$ cat src/rtl/decode_pkg.sv
// decode_pkg: micro-op layout, opcode/funct constants and reservation station encodings.
package decode_pkg;
  typedef struct packed {
    logic [31:0] pc;
    logic [5:0]  operation;
    logic [4:0]  rd;
    logic [4:0]  rs1;
    logic [4:0]  rs2;
    logic        has_rd;
    logic        has_rs1;
    logic        has_rs2;
    logic [31:0] imm;
    logic [3:0]  rs_station;
    logic [5:0]  alu_fn;
    logic        illegal;
  } uop_t;
  localparam logic [5:0] OP_SPECIAL = 6'b000000;
  localparam logic [5:0] OP_ADDIU   = 6'b001001;
  localparam logic [5:0] OP_ANDI    = 6'b001100;
  localparam logic [5:0] OP_BEQ     = 6'b000100;
  localparam logic [5:0] OP_LW      = 6'b100011;
  localparam logic [5:0] OP_SW      = 6'b101011;
  localparam logic [5:0] OP_LUI     = 6'b001111;
  localparam logic [5:0] FN_ADDU    = 6'b100001;
  localparam logic [5:0] FN_AND     = 6'b100100;
  localparam logic [5:0] FN_DIV     = 6'b011010;
  localparam logic [5:0] FN_MFHI    = 6'b010000;
  localparam logic [5:0] FN_MFLO    = 6'b010010;
  localparam logic [3:0] ST_NONE    = 4'd0;
  localparam logic [3:0] ST_ALU     = 4'd1;
  localparam logic [3:0] ST_MDU     = 4'd2;
  localparam logic [3:0] ST_BRI     = 4'd3;
  localparam logic [3:0] ST_LSU     = 4'd4;
endpackage

$ cat src/rtl/uop_decode.sv
// uop_decode: pure combinational instruction-to-uop decoder; unused fields stay zero.
module uop_decode
  import decode_pkg::*;
(
  input  logic [31:0] instr,
  input  logic [31:0] pc,
  output uop_t        uop
);
  logic [5:0]  op, fn;
  logic [4:0]  rs, rt, rd;
  logic [31:0] simm, zimm;
  logic        unused_shamt;
  assign op           = instr[31:26];
  assign fn           = instr[5:0];
  assign rs           = instr[25:21];
  assign rt           = instr[20:16];
  assign rd           = instr[15:11];
  assign simm         = {{16{instr[15]}}, instr[15:0]};
  assign zimm         = {16'h0, instr[15:0]};
  assign unused_shamt = ^instr[10:6];
  always_comb begin
    uop    = '0;
    uop.pc = pc;
    case (op)
      OP_ADDIU, OP_ANDI, OP_LW: begin
        uop.operation  = op;
        uop.rs1        = rs;
        uop.has_rs1    = 1'b1;
        uop.rd         = rt;
        uop.has_rd     = 1'b1;
        uop.imm        = op == OP_ANDI ? zimm : simm;
        uop.rs_station = op == OP_LW ? ST_LSU : ST_ALU;
        uop.alu_fn     = op == OP_ANDI ? 6'd2 : 6'd0;
      end
      OP_BEQ, OP_SW: begin
        uop.operation  = op;
        uop.rs1        = rs;
        uop.has_rs1    = 1'b1;
        uop.rs2        = rt;
        uop.has_rs2    = 1'b1;
        uop.imm        = simm;
        uop.rs_station = op == OP_SW ? ST_LSU : ST_BRI;
        uop.alu_fn     = op == OP_SW ? 6'd1 : 6'd3;
      end
      OP_LUI: begin
        uop.operation  = op;
        uop.rd         = rt;
        uop.has_rd     = 1'b1;
        uop.imm        = {instr[15:0], 16'h0};
        uop.rs_station = ST_BRI;
      end
      OP_SPECIAL: begin
        // R-type uops carry the funct as their operation since the opcode is always zero
        case (fn)
          FN_ADDU, FN_AND, FN_DIV: begin
            uop.operation  = fn;
            uop.rs1        = rs;
            uop.has_rs1    = 1'b1;
            uop.rs2        = rt;
            uop.has_rs2    = 1'b1;
            uop.rd         = fn == FN_DIV ? 5'd0 : rd;
            uop.has_rd     = fn != FN_DIV;
            uop.rs_station = fn == FN_DIV ? ST_MDU : ST_ALU;
            uop.alu_fn     = fn == FN_AND ? 6'd1 : 6'd0;
          end
          FN_MFHI, FN_MFLO: begin
            uop.operation  = fn;
            uop.rd         = rd;
            uop.has_rd     = 1'b1;
            uop.rs_station = ST_MDU;
            uop.alu_fn     = fn == FN_MFHI ? 6'd1 : 6'd2;
          end
          default: uop.illegal = 1'b1;
        endcase
      end
      default: uop.illegal = 1'b1;
    endcase
  end
endmodule

$ cat src/rtl/decode_queue.sv
// decode_queue: decode-at-enqueue circular queue issuing up to ISSUE_W in-order uops per cycle.
module decode_queue
  import decode_pkg::*;
#(
  parameter int DEPTH   = 8,
  parameter int ISSUE_W = 2
) (
  input  logic                     clk,
  input  logic                     rst,
  input  logic                     flush,
  input  logic                     in_valid,
  output logic                     in_ready,
  input  logic [31:0]              in_instr,
  input  logic [31:0]              in_pc,
  output logic [ISSUE_W-1:0]       out_valid,
  input  logic [ISSUE_W-1:0]       out_ready,
  output uop_t [ISSUE_W-1:0]       out_uop,
  output logic [$clog2(DEPTH):0]   occupancy
);
  localparam int AW = $clog2(DEPTH);
  logic [AW-1:0] head_q, head_d, tail_q, tail_d;
  logic [AW:0]   occ_q, occ_d, k;
  logic          enq, run;
  uop_t          dec_uop;
  uop_t          mem [DEPTH];
  uop_decode u_dec (.instr(in_instr), .pc(in_pc), .uop(dec_uop));
  assign in_ready  = occ_q != (AW+1)'(DEPTH);
  assign occupancy = occ_q;
  assign enq       = in_valid & in_ready;
  for (genvar g = 0; g < ISSUE_W; g++) begin : g_slot
    assign out_valid[g] = occ_q > (AW+1)'(g);
    assign out_uop[g]   = mem[head_q + AW'(g)];
  end
  // only the leading run of valid&ready slots retires, keeping dequeue in order
  always_comb begin
    k   = '0;
    run = 1'b1;
    for (int i = 0; i < ISSUE_W; i++) begin
      run = run & out_valid[i] & out_ready[i];
      k   = k + (AW+1)'(run);
    end
    head_d = flush ? '0 : head_q + k[AW-1:0];
    tail_d = flush ? '0 : tail_q + AW'(enq);
    occ_d  = flush ? '0 : occ_q + (AW+1)'(enq) - k;
  end
  always_ff @(posedge clk or posedge rst) begin
    if (rst) begin
      head_q <= '0;
      tail_q <= '0;
      occ_q  <= '0;
    end else begin
      head_q <= head_d;
      tail_q <= tail_d;
      occ_q  <= occ_d;
    end
  end
  always_ff @(posedge clk) begin
    if (enq && !flush) mem[tail_q] <= dec_uop;
  end
endmodule

$ cat config.mk
export PLATFORM = ihp-sg13g2
export DESIGN_NAME = decode_queue
export DESIGN_NICKNAME = d
export VERILOG_FILES = /design/src/rtl/decode_pkg.sv /design/src/rtl/uop_decode.sv /design/src/rtl/decode_queue.sv
export SDC_FILE = /design/constraint.sdc
export NUM_CORES = 1
export LEC_CHECK = 0
export BUFFER_PORTS_ARGS = -buffer_cell sg13g2_buf_1
export CAP_MARGIN = 30
export CORE_ASPECT_RATIO = 0.5
export CORE_MARGIN = 20
export CORE_UTILIZATION = 66
export DETAILED_ROUTE_END_ITERATION = 10
export GPL_TIMING_DRIVEN = 0
export PLACE_DENSITY = 0.89
export SYNTH_ARGS = -nofsm -noshare
export SYNTH_HDL_FRONTEND = slang
export SYNTH_SLANG_ARGS = --single-unit
$ cat constraint.sdc
create_clock -name clk -period 3.88 [get_ports clk]
set_input_delay 0.776 -clock clk [delete_from_list [all_inputs] [get_ports clk]]
set_output_delay 0.776 -clock clk [all_outputs]
set_load 0.005 [all_outputs]
# Word-level counts from Yosys, hierarchy flattened
# Memories as Yosys holds them, arrays and structs flattened.
# Cells that the tools add are included.
dict set report totals {
  ramBits 792
  wordCells 71
  input_bits 70
  memories 1
  out_inout_bits 205
  regBits 10
}
# memory words width rd rd_clocked_by_memory_dff write_ports line_no
set memory_table {}
lappend memory_table {mem 8 99 2 0 1 decode_queue.sv:25} ;# uop_t mem [DEPTH];
dict set report classes {
  n_reduce_logical 11
  n_lt_le_gt_ge 2
  eq_ne 13
  bitwise_logic 4
  add_sub_neg 6
  muxes 31
}
# cell count
set op_table {}
lappend op_table {{32-bit case mux with 3 select lines} 1}
lappend op_table {{32-bit 2-to-1 mux} 1}
lappend op_table {{5-bit case mux with 2 select lines} 3}
lappend op_table {{6-bit == test, second input constant} 4}
lappend op_table {{11-bit case mux with 2 select lines} 1}
lappend op_table {{10-bit case mux with 2 select lines} 1}
lappend op_table {{6-bit by 4-bit == test with 1-bit output, second input constant} 3}
lappend op_table {{6-bit by 5-bit == test with 1-bit output, second input constant} 3}
lappend op_table {{6-bit case mux with 3 select lines} 1}
lappend op_table {{4-bit case mux with 4 select lines} 1}
lappend op_table {{3-bit 2-to-1 mux} 4}
lappend op_table {{6-bit case mux with 2 select lines} 1}
lappend op_table {{10-bit 2-to-1 mux} 1}
lappend op_table {{2-bit 2-to-1 mux} 5}
lappend op_table {{1-bit case mux with 2 select lines} 5}
lappend op_table {{5-bit OR reduction} 2}
lappend op_table {{4-bit by 1-bit > comparator with 1-bit output, second input constant} 2}
lappend op_table {{6-bit by 3-bit == test with 1-bit output, second input constant} 1}
lappend op_table {{6-bit logical NOT} 1}
lappend op_table {{6-bit by 5-bit != test with 1-bit output, second input constant} 1}
lappend op_table {{3-bit OR reduction} 2}
lappend op_table {{6-bit OR reduction} 1}
lappend op_table {{5-bit 2-to-1 mux} 1}
lappend op_table {{4-bit by 1-bit adder with 4-bit output} 1}
lappend op_table {{13 further kinds} 20}

# Longest topological paths before layout
# Gate-level depths: netlist (run 1).
dict set report logic_depth {
  depth_word 7
  ltp_mapped 11
}

# Hierarchy
# A second synthesis (run 1) with hierarchy kept.
dict set report hier_totals {
  cells_unflattened 3084
  hier_area_um2 79598.5
}
# module n_inst area_each_um2 cells_per_inst
set by_module_without_submodules {}
lappend by_module_without_submodules {decode_queue 1 77628.1 2878}
lappend by_module_without_submodules {uop_decode 1 1970.4 206}

# Worst setup path before layout (run 1)
# Ideal clock, no wire load.
dict set report synth_path {
  path_type {reg-to-output}
  start {register head_q[0]}
  end {output port out_uop[17] (netlist bit)}
  required_ns 3.104
  path_buffers 2
  slack_ns 2.072
  stages_incl_launch_ff 5
  t_arrival_ns 1.032
  path_cell_list {dfrbpq_1 -> buf_2 -> buf_1 -> mux4_1 -> mux2_1}
}
# element line_no
set synth_lines {}
lappend synth_lines {{start, declared} decode_queue.sv:21} ;# logic [AW-1:0] head_q, head_d, tail_q, tail_d;
lappend synth_lines {{start signal, assigned} decode_queue.sv:48} ;# head_q <= '0;
lappend synth_lines {{start signal, assigned} decode_queue.sv:52} ;# head_q <= head_d;
lappend synth_lines {{end, declared} decode_queue.sv:17} ;# output uop_t [ISSUE_W-1:0] out_uop,

==> results of run 1 <==
==> worst paths after layout <==
kind                       cells after the start            to  slack (ps)         start
max                                            7  out_uop[130]         570     head_q[2]
min                                            2    mem[1][21]         290    mem[1][21]
max reg2reg                                   12    mem[5][45]        1600  occupancy[3]
min reg2reg                                    2    mem[1][21]         290    mem[1][21]
max in group asynchronous                      3  occupancy[0]        2870           rst
min in group asynchronous                      2     tail_q[2]         710           rst
==> area by class of cell <==
| class | count | share of cell area, % |
|---|---|---|
| clock buffers | 114 | 5.78 |
| plain buffers | 407 | 5.56 |
| flip-flops and latches | 762 | 41.7 |
| tie cells | 762 | 6.18 |
| multi-input cells | 2091 | 36.9 |
| inverters | 13 | 0.0791 |
| repair buffers | 464 | 3.77 |
==> state kept, by name, indices dropped and copies added (netlist names) <==
name / count
mem: 752
occupancy: 4
head_q: 3
tail_q: 3
==> cells in the final DEF, fill, tap and decap left out, drive strengths merged, types with 10 or more instances in the layout <==
cell,count
nand2b,12
nor3,23
nor2,87
o21ai,457
tielo,10
nand2,508
nand3,11
and2,19
dfrbpq,762
a21oi,75
buf,985
a22oi,15
inv,13
nor2b,20
mux2,445
tiehi,752
mux4,372
==> report_power, final <==
group,switching [W],internal [W]
sequential,0.000404,0.0116
clock,0.00242,0.00427
combinational,0.00123,0.00157
total,0.00405,0.0175
==> worst min-delay path, cell delays in order (launching register included) <==
cell and delay [ps]:
dfrbpq_1 180, nand2_1 40, o21ai_1 40
==> logic make-up (layout without fill, tap and decap cells) <==
group / after synthesis / after routing / share of synthesized area [%]
multiplexers: 817 / 817 / 29.5
flip-flops: 762 / 762 / 49.5
AND/OR/NAND/NOR: 709 / 709 / 7.27
AO/OA/AOI/OAI: 554 / 554 / 6.77
buffers and inverters: 420 / 998 / 6.69
XOR/XNOR: 11 / 11 / 0.212
other: 2 / 762 / 0.0193
==> metal layers <==
metal / track usage [%] / up-vias / wire length, µm
Metal1: - / 14830 / -
Metal2: 43.9 / 16365 / 95900
Metal3: 26.6 / 2723 / 84300
Metal4: 3.40 / 170 / 25600
Metal5: 0.422 / - / 2340
==> through the flow <==
stage | power [W] | hold slack [ps]
6_report | 0.0215 | 294
5_1_grt | 0.0219 | 308
4_1_cts | 0.0214 | 295
3_5_place_dp | 0.0148 | 288
3_3_place_gp | 0.0146 | 281
2_1_floorplan | 0.0139 | 270
==> summary.md, run 1 <==
For this run, the total global-route usage over all layers was measured as 18.1%. The area enclosed by the die boundary was 144000 µm²; the number of buffer and inverter instances along the worst setup path was 6. The flow ran to the end, but the final reports show violations. The commonest cells after synthesis are dfrbpq_1 (762), nand2_1 (506), o21ai_1 (457), mux2_1 (445), mux4_1 (372). The synthesized area divided by synthesized cell count was 23.0 µm². Routability-driven placement finished with a final weighted congestion of 0.486. Required arrival time at the worst endpoint: 3100 ps. The cell with the largest stage delay on the worst path is buf_1. The first-pass GRT wire length is 292000 µm.

The CTS buffer count is 113, and the final routed wire length divided by cell count is 45.1 µm. The power per unit of standard cell area was 241 nW/µm²; the number of setup buffers added after CTS was 0. Summing all multi-input logic gate instances after layout gives 33000 µm². VDD sags by at most 4110 µV.

The tools report the final-report hold violation count as 0. The iteration count of the initial detailed-routing pass was 5; the number of max-fanout violations in the final report was 1. Entering global routing, the biggest net connects 17 pins. The final route contains 34.1k vias. Across the run, the number of max-cap violations was 0. The most repeated cell in the gate-level netlist after synthesis is dfrbpq_1. During tapcell insertion the tool placed 0 well taps. The worst setup path is captured at an output pin. Fill cells in the final layout number 3627. Ranked by total cell area, the synthesized netlist is headed by dfrbpq_1 (50%), mux4_1 (19%), mux2_1 (11%), o21ai_1 (5.5%), nand2_1 (4.9%). Cell repeated most along the worst path: buf_1. The H-tree was split into 4 levels. TritonCTS built the clock tree.

The number of antenna violations at the first check in global routing is 0. For this run, design rule violations remaining after detail routing come to 0. The post-route netlist has 8.95% of its cells at a drive strength greater than 1. Of all nets on the critical path, the largest fanout is 8. The actual transition at the worst max-transition pin is 651 ps, and the remaining antenna violation count is 0.

The tools report the count of final max-slew check failures as 0. The synthesized netlist occupies a cell area of 75400 µm². The final period utilization was 85.2%; the count of mapped cells out of synthesis was 3275. Detailed placement finished with a half-perimeter wire length of 152000 µm. The signal arrival time at the worst endpoint is 2530 ps, and the DRC marker count from the first detailed-route iteration is 3123.

The logs give 3 for the clock tree buffer depth and 32.4k for the number of global-route vias before repair. In the final design database the tool counted 4684 nets. Measured against its own limit, the worst slew margin works out to 74.0%. Once layout is complete, the cells apart from fillers number 4613.

Placement-stage worst setup slack: 942 ps. Across the whole layout, storage elements account for 37300 µm². The setup total negative slack is 0 ps, and the register area share after synthesis is 49.5%. Flop and latch count out of synthesis: 762.

The checks that failed: fanout limit. Number of setup violations in the final report: 0. Counting every sink on the clock net gives 762.

X dimension of the die: 518 µm. Once placement completed, the tool counted placed cells totaling 4499. The tools report the highest achievable clock rate as 302 MHz.

The setup path with the least slack is of type reg2out. The total overflow left after global routing is 0. In this run the vertical extent of the chip is 279 µm. The final worst-path setup slack is 573 ps, and the final routed wirelength across all metal layers is 208000 µm.

Delay of the slowest cell on the worst path: 450 ps. In this design, the largest share of critical-path delay is due to buffers and inverters. Walking the worst path, the cells encountered are buf_1, buf_2, buf_1, buf_1, buf_1, mux2_1, buf_1. The synthesized design devotes to its leading area cell type 49.5% of total area.

After detailed routing, the number of vias per cell comes to 7.39. The placed cell area was 84300 µm²; the starting density of the core was 67.3%. The run gives 62 as the number of core rows. The cell sitting at the root of the clock tree is a buf_16. The final core utilization was 79.9%.

STA classifies the critical path startpoint as a flip-flop. Summing all non-filler instances in the final layout gives an area of 89400 µm². In the synthesized netlist the dominant register cell turns out to be dfrbpq_1.

The clock-pin slew on the worst setup and hold paths was 30 ps; the number of I/O pins was 275. The clock period could shrink to 3310 ps. The clock insertion delay at the later pin of the skew report was 350 ps; the diode insertion count for antenna repair was 0. Setup repair after global routing left no endpoint under its margin. The run gives 1 as the number of warnings printed during yosys synthesis. The largest total area in the synthesized netlist belongs to dfrbpq_1.

The tightest min-delay check is of the reg2reg type. In this run, post-CTS repair resized a total of 0 instances. The number of library cell types mapped by synthesis is 37. Summed over all cells, the static leakage comes to 2140 nW. The count of buffers added on input and output ports is 215.

The tools report the total of hold buffers inserted after clock tree synthesis as 0. The area of the core region came out at 112000 µm². Maximum clock skew at final layout: 9.79 ps. The area growth from synthesis to layout is 18.6%.
(Power assumes the default switching activity.)
==> run 2: changes to the inputs <==
--- a/config.mk
+++ b/config.mk
@@ -12,7 +12,8 @@
 export CORE_UTILIZATION = 66
 export DETAILED_ROUTE_END_ITERATION = 10
 export GPL_TIMING_DRIVEN = 0
-export PLACE_DENSITY = 0.89
+export PLACE_DENSITY = 0.88
 export SYNTH_ARGS = -nofsm -noshare
 export SYNTH_HDL_FRONTEND = slang
+export SYNTH_HIERARCHICAL = 1
 export SYNTH_SLANG_ARGS = --single-unit
==> run 2 against run 1 <==
Net effect:
- the flow still finishes with violations (fanout limit)
- utilization decreased by 0.28 points
- clock power is 11% higher
- global-route usage is 2.7 points lower
- critical path depth up 3
- critical path type unchanged
- largest cell class unchanged
==> summary.md, run 2 <==
The flow ran to the end, but the final reports show violations. The checks that failed: fanout limit. The number of hold buffers added after CTS was 0. Setup repair after global routing left no endpoint under its margin.

For the maximum VDD drop, the log shows 5330 µV. Of the synthesized area, sequential elements account for 49.4%. The most used flip-flop cell after synthesis is dfrbpq_1. The final routed wire length divided by cell count was 41.6 µm; the number of antenna violations at the first check in global routing was 0. Sequential cells burn 55.5% of the power. For this block, the routed nets add up to 185000 µm of wire. Entering global routing, the biggest net connects 17 pins.

The switching power was 0.00409 W; the clock tree buffer depth was 3. The classification of the worst-slack hold path is reg2reg. The filler cells instantiated in the layout total 4018. Flop and latch count out of synthesis: 802. Number of I/O pins: 275. The die is 531 µm wide.

For this configuration, the core starts out at a cell density of 67.1%. In the post-synthesis netlist, the biggest area contributors are dfrbpq_1 (49%), mux2_1 (30%), mux4_1 (9.3%), buf_8 (1.7%), buf_16 (1.7%). Buffers inserted during clock tree synthesis total 118. The tree is rooted in a buf_16.

The internal power came out at 0.0185 W. The logs give 67.4% for the relative slew slack and 141000 µm for the detailed placement HPWL. For this run, design rule violations remaining after detail routing come to 0. The worst setup path is captured at an output pin. The tools report the maximum clock skew at final layout as 18.5 ps. Max-cap violations in this run came to 0. The worst hold path depth was 1; the fraction of layout instances using a drive strength above 1 was 7.97%.

After layout, the design draws a total of 0.0226 W. The leakage power summed over all cells was 2300 nW; the clock insertion delay at the later pin of the skew report was 360 ps. The first-pass GRT wire length came out at 264000 µm.

The tools report the count of H-tree levels built during CTS as 4. The share of the synthesized area in the top cell type came out at 49.4%. The tools report the number of sinks driven by the clock tree as 802.

The tools report the final-report hold violation count as 0. The height of the die was 286 µm; the number of well taps was 0. At the placement stage, the worst setup path has a slack of 612 ps. The count of nets left with antenna violations once routing finished came out at 0.

The final period utilization was 94.0%. The count of buffers added on input and output ports is 236. The required arrival time at the worst endpoint was 3100 ps. The library cell used most frequently in the layout, excluding fill and tap cells, is mux2_1. The depth of the worst register-to-register path is 13, and the final worst-path setup slack is 232 ps. STA classifies the critical path startpoint as a flip-flop. The total overflow reported by the global router was 0. The diode insertion count for antenna repair is 0. The run gives 41 as the number of library cell types mapped by synthesis. The total area inside the core boundary comes to 119000 µm².

Count of final max-slew check failures: 0. Routability-driven placement finished with a final weighted congestion of 0.487. The flip-flop count of the largest register after layout is 792. The count of mapped cells out of synthesis is 3084, and the clock-pin slew on the worst setup and hold paths is 30 ps. At the end of the flow, the number of nets in the layout was 4513. In this run the power density over the cells is 239 nW/µm². Global routing used 15.4% of the available tracks across all layers. The placed instances occupy a cell area of 88600 µm². The area enclosed by the die boundary was 152000 µm². Traced cell by cell, the critical path runs through buf_2, buf_4, buf_1, buf_2, buf_1, buf_4, buf_1, mux4_1, mux2_1, buf_1. The share of total power dissipated in the clock network is 32.8%. The most repeated cell in the gate-level netlist after synthesis is mux2_1. The run gives 0 ps as the setup total negative slack. Synthesis-to-finish area growth: 18.7%. The number of max-fanout violations in the final report was 1. The logs give 5 for the iteration count of the initial detailed-routing pass and 29.4k for the overall via count from detail_route. For the power share of the combinational group, the log shows 11.8%. Number of core rows: 64. The mapped cell area was 79600 µm². Using the TritonRoute via totals, the vias-per-cell ratio works out to 6.60. By count the netlist is led by mux2_1 (1326), dfrbpq_1 (802), mux4_1 (194), buf_1 (173), buf_2 (89). Signal arrival time at the worst endpoint: 2870 ps. Yosys printed 4 warnings. With fillers left out, the area of the finished cells amounts to 94500 µm². Static timing analysis puts the maximum clock frequency at 274 MHz. The number of setup violations in the final report is 0, and the synthesized area divided by synthesized cell count is 25.8 µm². The cell repeated most along the worst path is buf_1. The slowest stage of the critical path belongs to the cell buf_1.

TritonCTS built the clock tree. At the pin with the least slew margin, the transition time is 817 ps. The largest area contributor in the synthesized netlist is dfrbpq_1. The delay of the slowest cell on the worst path was 440 ps; the DRC marker count from the first detailed-route iteration was 1833.

The number of global-route vias before repair is 30.3k. mem holds more flip-flops than any other register. The final period demand of the worst path is 3650 ps, and the peak fanout along the critical path is 8. Net switching is 18.1% of the power.

The category of the most critical setup path was reg2out. The library cells used most frequently in the layout, excluding fill and tap cells, are mux2_1 (1326), dfrbpq_1 (802), tiehi (792), buf_1 (616), mux4_1 (194).
==> run 2: repair_timing <==
| item | CTS | global route |
|---|---|---|
| resized for setup | 0 | 1 |
| setup endpoints to repair | 0 | 3 |
| setup buffers | 0 | 0 |
==> run 2: metrics by stage <==
stage | util [%] | instances | hold WS (ps)
after floorplan | - | 3879 | 297
after global placement | 73.4 | 4115 | 307
after detailed placement | 74.6 | 4323 | 308
after CTS | 79.6 | 4453 | 316
after global routing | 79.6 | 4453 | 322
final | 79.6 | 4453 | 315
==> run 2: layout make-up <==
type	count	area, µm²	area share [%]
plain buffers	381	5250	5.56
inverters	25	136	0.144
tie cells	797	5780	6.12
repair buffers	444	3220	3.41
flip-flops and latches	802	39300	41.6
multi-input cells	1874	34900	36.9
clock buffers	130	5900	6.24
==> run 2: path summary, 6_finish.rpt <==
path,from,end,slack [ps]
min in group asynchronous,rst,tail_q[1],700
max in group asynchronous,rst,head_q[1],2880
hold / removal,mem[7][94],mem[7][94],320
hold reg to reg,mem[7][94],mem[7][94],320
setup / recovery,head_q[1],out_uop[136],230
setup reg to reg,occupancy[2],mem[0][44],1440
==> run 2: kinds of logic after synthesis <==
group                  Yosys count  synth area share (%)
multiplexers                  1520                  39.5
flip-flops                     802                  49.4
buffers and inverters          406                  6.77
AND/OR/NAND/NOR                188                  2.19
AO/OA/AOI/OAI                  158                  2.01
XOR/XNOR                         8                 0.146
other                            2                0.0182
==> run 2: power groups by stage <==
stage                     sequential [W]  clock (W)  combinational [W]
after floorplan                   0.0125          0            0.00182
after global routing              0.0126    0.00766            0.00284
after CTS                         0.0125    0.00736            0.00264
after detailed placement          0.0126          0            0.00261
after global placement            0.0126          0            0.00249
final                             0.0126    0.00741            0.00266
==> run 2: layer usage <==
metal   track usage (%)  wire (µm)  share of wire (%)  up-vias
Metal5            0.174        935               0.50        -
Metal3             25.4      83900                 45     1027
Metal1                -          -                  -    14077
Metal2             36.3      92500                 50    14216
Metal4            0.714       7950                4.3       54
==> run 2: worst max-delay path, delay by kind of cell (launching register included) <==
| family | cells | cell delay [ps] |
|---|---|---|
| buffers and inverters | 8 | 1810 |
| multiplexers | 2 | 520 |
| flip-flops | 1 | 170 |
==> run 3: changes to the inputs <==
--- a/config.mk
+++ b/config.mk
@@ -9,10 +9,12 @@
 export CAP_MARGIN = 30
 export CORE_ASPECT_RATIO = 0.5
 export CORE_MARGIN = 20
-export CORE_UTILIZATION = 66
+export CORE_UTILIZATION = 61
 export DETAILED_ROUTE_END_ITERATION = 10
 export GPL_TIMING_DRIVEN = 0
-export PLACE_DENSITY = 0.88
+export MAX_ROUTING_LAYER = Metal4
+export PLACE_DENSITY = 0.82
+export REMOVE_ABC_BUFFERS = 1
 export SYNTH_ARGS = -nofsm -noshare
 export SYNTH_HDL_FRONTEND = slang
 export SYNTH_HIERARCHICAL = 1
==> constraint.sdc (replaced) <==
create_clock -name clk -period 4.01 [get_ports clk]
set_input_delay 0.802 -clock clk [delete_from_list [all_inputs] [get_ports clk]]
set_output_delay 0.802 -clock clk [all_outputs]
set_load 0.005 [all_outputs]
==> run 3 against run 2 <==
Net effect:
- critical path depth unchanged
- the flow still finishes with violations (fanout limit)
- highest routed layer is now Metal4
- clock-buffer cell count unchanged
- register-to-register slack got worse by 190 ps
- utilization decreased by 8.4 points
==> summary.md, run 3 (synthesis results as in run 2) <==
The final reports fail on fanout limit. The first routing iteration left 1557 violations. The logs give 4266 for the non-filler instance count after layout and 84800 µm² for the placed cell area.

Dividing total power by cell area gives a power density of 239 nW/µm². The final core utilization is 71.2%. The synthesis-to-finish area growth is 13.9%, and the port buffer count is 274. Entering global routing, the biggest net connects 17 pins. The worst setup path is captured at an output pin. The register with the most flip-flops in the layout has 792 of them. The logs give 66 for the number of core rows and 118 for the CTS buffer count. For this block, the routed nets add up to 161000 µm of wire. For this run, design rule violations remaining after detail routing come to 0. TritonCTS built the clock tree.

At the pin with the least slew margin, the transition time is 856 ps. The die covers 163000 µm². For the remaining antenna violation count, the log shows 0. The post-route netlist has 3.70% of its cells at a drive strength greater than 1.

Summing all non-filler instances in the final layout gives an area of 90700 µm². The tools report the number of max-fanout violations in the final report as 1. For the total of hold buffers inserted after clock tree synthesis, the log shows 0. The tree is rooted in a buf_16. For the count of final max-slew check failures, the log shows 0. At the later pin of the worst-skew pair, clock insertion delay measures 350 ps. IR analysis of the VDD net gives a maximum drop of 6210 µV. The number of setup violations in the final report came out at 0.

The min-delay analysis places its worst path in the category reg2reg. The first global-routing pass estimated 239000 µm of wire. Setup repair after global routing left no endpoint under its margin.

The smallest clock period supported by the final layout is computed as 3610 ps. The maximum clock skew at final layout came out at 8.34 ps. For the worst setup path, the data required time is 3210 ps. The number of vias per cell after detailed routing was 6.44. After global routing the overflow that remains totals 0.

No sink is reached through more buffers than the 3 on the longest clock path. The final-report hold violation count was 0. The category of the most critical setup path is reg2out. Static timing analysis puts the maximum clock frequency at 277 MHz. The height of the die is 295 µm. The final routed wire length divided by cell count works out to 37.8 µm. For this design, the sink count on the clock tree is 802. The number of global-route vias before repair came out at 29.1k. Overall fraction of global-route tracks in use: 17.2%.

The routed layout has 27.5k vias. Summing all flip-flop and latch instances after layout gives 39300 µm². Buffers added to address setup during post-CTS repair amount to 0.

The number of I/O pins was 275. The total instance count after detailed placement came out at 4137. The run finished, with violations left.

The top cell types in the final layout, fill and taps aside, are mux2_1 (1326), dfrbpq_1 (801), tiehi (792), buf_1 (627), mux4_1 (194). The iteration count of the initial detailed-routing pass came out at 5. Setup total negative slack on the finished layout was measured at 0 ps. The relative slew slack was 65.9%; the diode insertion count for antenna repair was 0.

The library cell used most frequently in the layout, excluding fill and tap cells, is mux2_1. For the total area of multi-input combinational cells, the log shows 34900 µm². In this run the horizontal extent of the chip is 551 µm.

Max-cap violations in this run came to 0. The H-tree was split into 4 levels. After filler insertion, the fill cell instance count of the layout stands at 5141. Routability-driven placement finished with a final weighted congestion of 0.597. Data arrives at the worst endpoint at 2810 ps.

The element type at the critical path start is a flip-flop. The run gives 120000 µm as the detailed placement HPWL. Peak fanout along the critical path: 8. The final net count was 4326.

The floorplan step defined a core boundary enclosing 127000 µm². For this configuration, the core starts out at a cell density of 62.5%. The flow inserted 0 tap cells. The final critical path takes up 90.0% of the cycle. The completed layout was analyzed and its total power is 0.0216 W. Register with the highest flop count: mem. Clock-pin slew was measured on the worst setup and hold paths at 30 ps. The number of antenna violations at the first check in global routing is 0, and the leakage power summed over all cells is 2940 nW.
## run 3: power by group
part | internal [W] | switching (W)
Sequential | 0.0118 | 0.000319
Clock | 0.00470 | 0.00244
Combinational | 0.00133 | 0.00102
## run 3: what timing repair did
action                     CTS  global route
setup endpoints to repair   41            31
hold endpoints to repair     0             0
resized for setup           10             4
## run 3: path summary, 6_finish.rpt
check / slack, ps / start / end / cells after the start
setup / recovery: 400 / head_q[2] / out_uop[154] / 10
min in group asynchronous: 710 / rst / tail_q[2] / 2
setup reg to reg: 1250 / occupancy[1] / mem[4][73] / 10
max in group asynchronous: 2990 / rst / occupancy[3] / 3
hold reg to reg: 310 / mem[5][87] / mem[5][87] / 1
hold / removal: 310 / mem[5][87] / mem[5][87] / 1
## run 3: area by class of cell
type	instances	area share (%)
Timing Repair Buffer	638	5.14
Sequential cell	802	43.3
Clock buffer	130	6.50
Tie cell	797	6.38
Inverter	25	0.150
Multi-Input combinational cell	1874	38.5
## run 3: per-stage QoR
stage	hold WS [ps]	worst slack, ps
floorplan	298	-10790
global placement	308	-17940
detailed placement	308	-190
CTS	317	6.68
global route	321	36.4
finish	313	401
## run 3: critical path, cell delays in order, from the launching register on
cell,delay [ps]
dfrbpq_1,160
buf_1,200
inv_1,250
buf_1,240
buf_2,240
xnor2_1,240
buf_1,230
buf_1,370
mux2_1,250
o21ai_1,140
buf_1,120
## run 3: routing by layer
layer,GRT usage [%],routed length [µm]
Metal2,31.6,88600
Metal3,19.0,67300
Metal4,0.602,5520
Metal5,-,0
